## config.mk

```make
export PLATFORM = asap7
export DESIGN_NAME = lifo_stack_ext
export DESIGN_NICKNAME = d
export VERILOG_FILES = /design/src/rtl/lifo_stack_ext.sv
export SDC_FILE = /design/constraint.sdc
export NUM_CORES = 1
export LEC_CHECK = 0
export BUFFER_PORTS_ARGS = -buffer_cell BUFx2_ASAP7_75t_R
export CAP_MARGIN = 20
export CORE_UTILIZATION = 62
export CORNER = WC
export CTS_BUF_LIST = BUFx8_ASAP7_75t_R
export CTS_CLUSTER_DIAMETER = 15
export DETAILED_ROUTE_END_ITERATION = 8
export PLACE_DENSITY = 0.85
export SYNTH_ARGS = -nofsm -noshare
export SYNTH_HDL_FRONTEND = slang
export SYNTH_SLANG_ARGS = --single-unit
```

## constraint.sdc

```tcl
# times in ps, capacitances in fF
create_clock -name clk -period 600 [get_ports clk]
set_input_delay 90 -clock clk [delete_from_list [all_inputs] [get_ports clk]]
set_output_delay 90 -clock clk [all_outputs]
set_load 5 [all_outputs]
```

## src/rtl/lifo_stack_ext.sv

```systemverilog
// lifo_stack_ext: parametrised LIFO stack with occupancy count, threshold flags,
// push+pop swap/bypass, registered pop data with a valid strobe, a
// combinational top-of-stack peek and sticky overflow/underflow flags.
module lifo_stack_ext #(
  parameter int DEPTH     = 8,
  parameter int WIDTH     = 8,
  parameter int AFULL_TH  = DEPTH - 1,
  parameter int AEMPTY_TH = 1
) (
  input  logic                         clk,
  input  logic                         rstn,
  input  logic                         clr,
  input  logic                         push,
  input  logic                         pop,
  input  logic [WIDTH-1:0]             data_in,
  output logic [WIDTH-1:0]             data_out,
  output logic                         dout_valid,
  output logic [WIDTH-1:0]             top,
  output logic [$clog2(DEPTH+1)-1:0]   count,
  output logic                         full,
  output logic                         empty,
  output logic                         almost_full,
  output logic                         almost_empty,
  output logic                         overflow,
  output logic                         underflow
);

  localparam int CW = $clog2(DEPTH + 1);
  localparam int AW = $clog2(DEPTH);

  localparam logic [CW-1:0] DEPTH_C  = CW'(DEPTH);
  localparam logic [CW-1:0] AFULL_C  = CW'(AFULL_TH);
  localparam logic [CW-1:0] AEMPTY_C = CW'(AEMPTY_TH);
  localparam logic [CW-1:0] ONE_C    = CW'(1);

  // Storage is never reset: entries above the stack pointer are dead, and the
  // peek output is masked to zero while the stack is empty.
  logic [WIDTH-1:0] mem [DEPTH];

  logic [CW-1:0]    count_reg, count_next;
  logic [WIDTH-1:0] data_out_reg, data_out_next;
  logic             dout_valid_reg, dout_valid_next;
  logic             overflow_reg, overflow_next;
  logic             underflow_reg, underflow_next;

  logic             full_int;
  logic             empty_int;
  logic [CW-1:0]    top_idx_full;
  logic [AW-1:0]    top_idx;
  logic [WIDTH-1:0] top_word;

  logic             wr_en;
  logic [AW-1:0]    wr_idx;
  logic [DEPTH-1:0] we_vec;

  // Status decode from the registered count only, never from the live requests.
  always_comb begin
    full_int     = (count_reg == DEPTH_C);
    empty_int    = (count_reg == '0);
    top_idx_full = count_reg - ONE_C;
    top_idx      = top_idx_full[AW-1:0];
    top_word     = mem[top_idx];
  end

  assign full         = full_int;
  assign empty        = empty_int;
  assign almost_full  = (count_reg >= AFULL_C);
  assign almost_empty = (count_reg <= AEMPTY_C);
  assign top          = empty_int ? '0 : top_word;
  assign count        = count_reg;
  assign data_out     = data_out_reg;
  assign dout_valid   = dout_valid_reg;
  assign overflow     = overflow_reg;
  assign underflow    = underflow_reg;

  // Next-state decode: clr wins, then single push, single pop, then swap/bypass.
  always_comb begin
    count_next      = count_reg;
    data_out_next   = data_out_reg;
    dout_valid_next = 1'b0;
    overflow_next   = overflow_reg;
    underflow_next  = underflow_reg;
    wr_en           = 1'b0;
    wr_idx          = top_idx;

    if (clr) begin
      count_next     = '0;
      overflow_next  = 1'b0;
      underflow_next = 1'b0;
    end else if (push && !pop) begin
      if (!full_int) begin
        wr_en      = 1'b1;
        wr_idx     = count_reg[AW-1:0];
        count_next = count_reg + ONE_C;
      end else begin
        overflow_next = 1'b1;
      end
    end else if (pop && !push) begin
      if (!empty_int) begin
        data_out_next   = top_word;
        dout_valid_next = 1'b1;
        count_next      = count_reg - ONE_C;
      end else begin
        underflow_next = 1'b1;
      end
    end else if (push && pop) begin
      // Swap replaces the top entry in place; on an empty stack the word
      // simply passes straight through to data_out.
      dout_valid_next = 1'b1;
      if (!empty_int) begin
        data_out_next = top_word;
        wr_en         = 1'b1;
        wr_idx        = top_idx;
      end else begin
        data_out_next = data_in;
      end
    end
  end

  // One-hot per-entry write enables.
  generate
    for (genvar gi = 0; gi < DEPTH; gi++) begin : g_we
      assign we_vec[gi] = wr_en && (wr_idx == AW'(gi));
    end
  endgenerate

  // Storage write port; no reset so it maps onto plain distributed storage.
  always_ff @(posedge clk) begin
    for (int i = 0; i < DEPTH; i++) begin
      if (we_vec[i]) begin
        mem[i] <= data_in;
      end
    end
  end

  // Control and output registers with asynchronous active-low reset.
  always_ff @(posedge clk or negedge rstn) begin
    if (!rstn) begin
      count_reg      <= '0;
      data_out_reg   <= '0;
      dout_valid_reg <= 1'b0;
      overflow_reg   <= 1'b0;
      underflow_reg  <= 1'b0;
    end else begin
      count_reg      <= count_next;
      data_out_reg   <= data_out_next;
      dout_valid_reg <= dout_valid_next;
      overflow_reg   <= overflow_next;
      underflow_reg  <= underflow_next;
    end
  end

endmodule

```

======== Word level (Yosys, flattened, before mapping) ========
Memory sizes are Yosys's and may differ from the RTL's.
Index checks and enable logic that the tools add are counted.
W data, S select, Z words.
word-level totals
  bits in registers ....................... 15
  RAM bits ................................ 64
  input port bits ......................... 13
  output and inout bits ................... 27
  word-level logic and storage cells ...... 123
  memories kept ........................... 1
operators by class
  $add $sub $neg .......................... 2
  order comparisons ....................... 2
  eq/ne operators ......................... 12
  mux-type cells .......................... 67
  bitwise logic cells ..................... 2
  reduce and logical (&&, ||, !) cells .... 32
memory list
  memory  words  bits a word  read ports  clocked after memory_dff  wr ports  RTL line  text
  mem     8      8            1           0                         1         38        logic [WIDTH-1:0] mem [DEPTH];
operators with widths
  cell                   count
  $mux W8                12
  $reduce_or A8 Y1       7
  $mux W1                40
  $mux W3                10
  $mux W4                5
  $eq A3 B3 Y1 const B   4
  $logic_and A1 B1 Y1    11
  $reduce_bool A2 Y1     5
  $eq A3 B2 Y1 const B   2
  $reduce_and A3 Y1      2
  $add A4 B1 Y4 const B  1
  $eq A4 B4 Y1 const B   1
  $ge A4 B3 Y1 const B   1
  $le A4 B1 Y1 const B   1
  $logic_not A4 Y1       1
  $ne A2 B2 Y1 const B   2
  $reduce_and A4 Y1      1
  $sub A4 B1 Y4 const B  1
  $eq A3 B1 Y1 const B   1
  $logic_not A3 Y1       1
  $ne A3 B2 Y1 const B   1
  $ne A3 B3 Y1 const B   1
  $reduce_bool A3 Y1     1
  $logic_not A1 Y1       2
  2 further kinds        3

======== Logic depth before layout (Yosys ltp) ========
  depth in word-level cells ............... 17
  depth in mapped cells ................... 8
  depth with buffers taken out ............ 7

======== Worst setup path before layout ========
Ideal clock, no wire load.
  path type ............................... register to output
  from .................................... register count_reg[1] (netlist: count[1])
  to ...................................... output top[0]
  data arrival time ....................... 402.3 ps
  required time ........................... 510.0 ps
  path slack .............................. 107.7 ps
  cell stages (with the launch flop) ...... 7
  buffers on the path ..................... 2
  cells stage by stage .................... DFFASRHQNx1 > INVx1 > BUFx3 > BUFx2 > OA211x2 > OR4x1 > AND2x2
on the way
  longest elaborated chain between the ends .. 3
  elaborated cells between the ends (all ways) .. 4
  those cells by class .................... add/sub (1); mux (1); reduce/logical (1); memory (1)
RTL lines
  item                    RTL line  text
  start, declared         40        logic [CW-1:0] count_reg, count_next;
  start signal, assigned  145       count_reg <= count_next;
  $sub A4 B1 Y4           n/a
  $mem_v2 Z8 W8           n/a
  $mux W8 *               69        assign top = empty_int ? '0 : top_word;
  end, declared           18        output logic [WIDTH-1:0] top,
Mark *: on every way between the ends. The rest lies on a longest branch, timed or not.

======== Worst setup path in the final report ========
  from .................................... register count_reg[0] (netlist: count[0])
  to ...................................... output top[1]
Same word-level chain as after synthesis.

==> flow_summary.ini <==
[layout]
diodes = 0
post-route-util = 0.692
layout-drive-gt1-share = 0.356
layout_common_cells = INVx1 (78), DFFHQNx1 (64), BUFx2 (48)
stdcell_count = 628
layout_commonest_cell = INVx1
fillers = 540
nets = 563
area_delta_synth_final_pct = 9.44
largest_reg_flops = 64

[worst_setup_path]
crit_chain = BUFx4f -> INVx8 -> AND2x2 -> OA211x2 -> OR4x1 -> AND2x2 -> BUFx2
worst_path_most_repeated_cell = AND2x2
crit_slowest_cell = DFFASRHQNx1
startpoint_type = flop
crit_fanout = 20
critical_path.max_stage_delay_ps = 87
cp-end-kind = primary output
critical_path_class = flop to primary output
cp.required_ps = 510
crit_arrival_ps = 498

[yosys]
synth-compound-area-share = 0.261
yosysUniqueCellTypes = 40
synth_seq_area_share = 0.382
synth_xor_area_frac = 0.0101
synth_seq_cells = 79
synthTopCellsByArea = DFFHQNx1 (29%), DFFASRHQNx1 (8.9%), OA21x2 (5.6%)
synth_area_leader_cell = DFFHQNx1
syn_area_um2 = 63.8
postSynthAreaPerCell_um2 = 0.126
synthAdderAreaFrac = 0
synthSimpleGateAreaFrac = 0.234
syn_inst = 508
synth_top_area_frac = 0.292
synth_comb_area_leader = compound AO/OA/AOI/OAI gates
yosysWarnings = 1

[placement]
portBuffers = 39
place_hpwl_um = 976
place_inst = 608
pre_cts_slack_ps = 63.2
place.gp.congestion = 0.629

[sta]
slew_violations = 0
rsz0062_at_grt = false
final-setup-viol-count = 0
timing.final.ws_setup_ps = 11.5
slew_headroom = 0.333
fin_skew_ps = 4.56
tightestPinTransition_ps = 214
tns_ps = 0
fin_crit_ps = 588
finalCritPeriodShare = 0.981
finalHoldViolCount = 0
max_freq_ghz = 1.70

[floorplanning]
num_rows = 37
start_util = 0.633
io_pins = 40
die_w_um = 12.1
die_h_um = 12.1
core_area_um2 = 101
dieArea_um2 = 148

[outcome]
status = completed

[grt]
overflow = 0
track_usage = 0.114
grt_max_degree = 40
grt_pass1_vias = 4321
grt_pass1_wl_um = 2180

[routing]
drt-initial-drc-count = 111
drc = 0
via_per_inst = 7.66
vias = 4812
wl_um = 1380
post_drt_wl_per_cell_um = 2.19
route.m4.wl_um = 177
drtAntennaViolNets = 0
wl_m3_um = 657
dr.pass1.iters = 4
wl_m2_um = 499

[power]
leakagePower_nw = 823
p_per_area_mw_per_mm2 = 9960
irDropWorstVdd_uv = 4030

[clock_network]
path_clk_slew_ps = 24
numCtsBuffers = 9
cts_max_level = 3
holdBufCountCts = 0
cts_tree = done
cts_buffer_depth = 2
clock_latency_ps = 77
cts_root_buf = BUFx8
cts_sinks = 79

[hold_path]
hold_path_class = input pin to asynchronous set/reset pin

[flow_run]
drv_cap = 0
layout make-up:
class                   count  area [µm²]  area share
clock buffers              10        1.75      0.0251
clock inverters             5       0.321     0.00459
inverters                  81        3.70      0.0530
multi-input cells         308        32.4       0.465
flip-flops and latches     79        24.3       0.349
well taps                  74        2.16      0.0309
tie cells                  15       0.656     0.00939
repair buffers             56        4.46      0.0639
per-stage QoR:
step | hold slack (ps) | power (mW) | cell area [µm²]
detailed placement | 80.7 | 0.599 | 67.0
floorplan | 61.8 | 0.554 | 64.4
global placement | 79.4 | 0.595 | 67.0
global route | 23.1 | 0.717 | 69.8
CTS | 23.2 | 0.688 | 69.4
finish | 21.4 | 0.695 | 69.8
power breakdown:
group          switching [mW]  internal, mW  leakage [nW]  total, mW
Combinational           0.193         0.161           568      0.355
Sequential             0.0328         0.219           218      0.252
Clock                  0.0426        0.0463          37.2     0.0889
synth_stat cells, drive strengths merged:
| cell type | instances |
|---|---|
| OA221 | 1 |
| XNOR2 | 4 |
| AOI211 | 2 |
| OA211 | 15 |
| AND2 | 19 |
| OR5 | 8 |
| INV | 81 |
| OA21 | 35 |
| AO211 | 3 |
| OAI21 | 3 |
| AO31 | 2 |
| DFFASRHQN | 15 |
| OR4 | 7 |
| NOR2 | 15 |
| OAI22 | 7 |
| AOI21 | 5 |
| AO21 | 66 |
| AO32 | 6 |
| AO222 | 1 |
| OA31 | 1 |
| AND4 | 18 |
| TIEHI | 1 |
| AO22 | 1 |
| NAND2 | 24 |
| BUF | 39 |
| AND3 | 38 |
| AO33 | 1 |
| OR3 | 23 |
| NAND3 | 3 |
| DFFHQN | 64 |
cell families after synthesis:
group                     Yosys count
AOI/OAI and AO/OA                 149
xor gates and xnor gates            4
buffers and inverters             120
DFF                                79
other                               1
and+or+nand+nor                   155
final timing paths:
check,to,slack [ps],startpoint,depth (start not counted)
max,top[1],12,count[0],7
min,data_out[4],21,rstn,1
max reg2reg,mem[3][7],83,count[1],6
min reg2reg,mem[5][7],82,mem[5][7],1
max in group asynchronous,count[1],548,rstn,1
min in group clk,mem[5][7],82,mem[5][7],1
timing repair:
item | 4_1_cts | 5_1_grt
setup endpoints to repair | 5 | 8
resized for setup | 5 | 10
endpoints found under the hold margin | 0 | 0
setup buffers | 2 | 3
metal layers:
| layer | global-route usage | share of wire |
|---|---|---|
| M7 | 0 | 0 |
| M2 | 0.274 | 0.36 |
| M6 | 0 | 0 |
| M5 | 0.0347 | 0.031 |
| M3 | 0.226 | 0.48 |
| M4 | 0.0223 | 0.13 |
critical path, delay by kind of cell, from the launching register on:
family	cells	cell delay [ps]
flops	1	87
buf+inv	3	128
compound gates	1	66
simple gates	3	139
No activity file was read; power rests on OpenSTA's default activity.
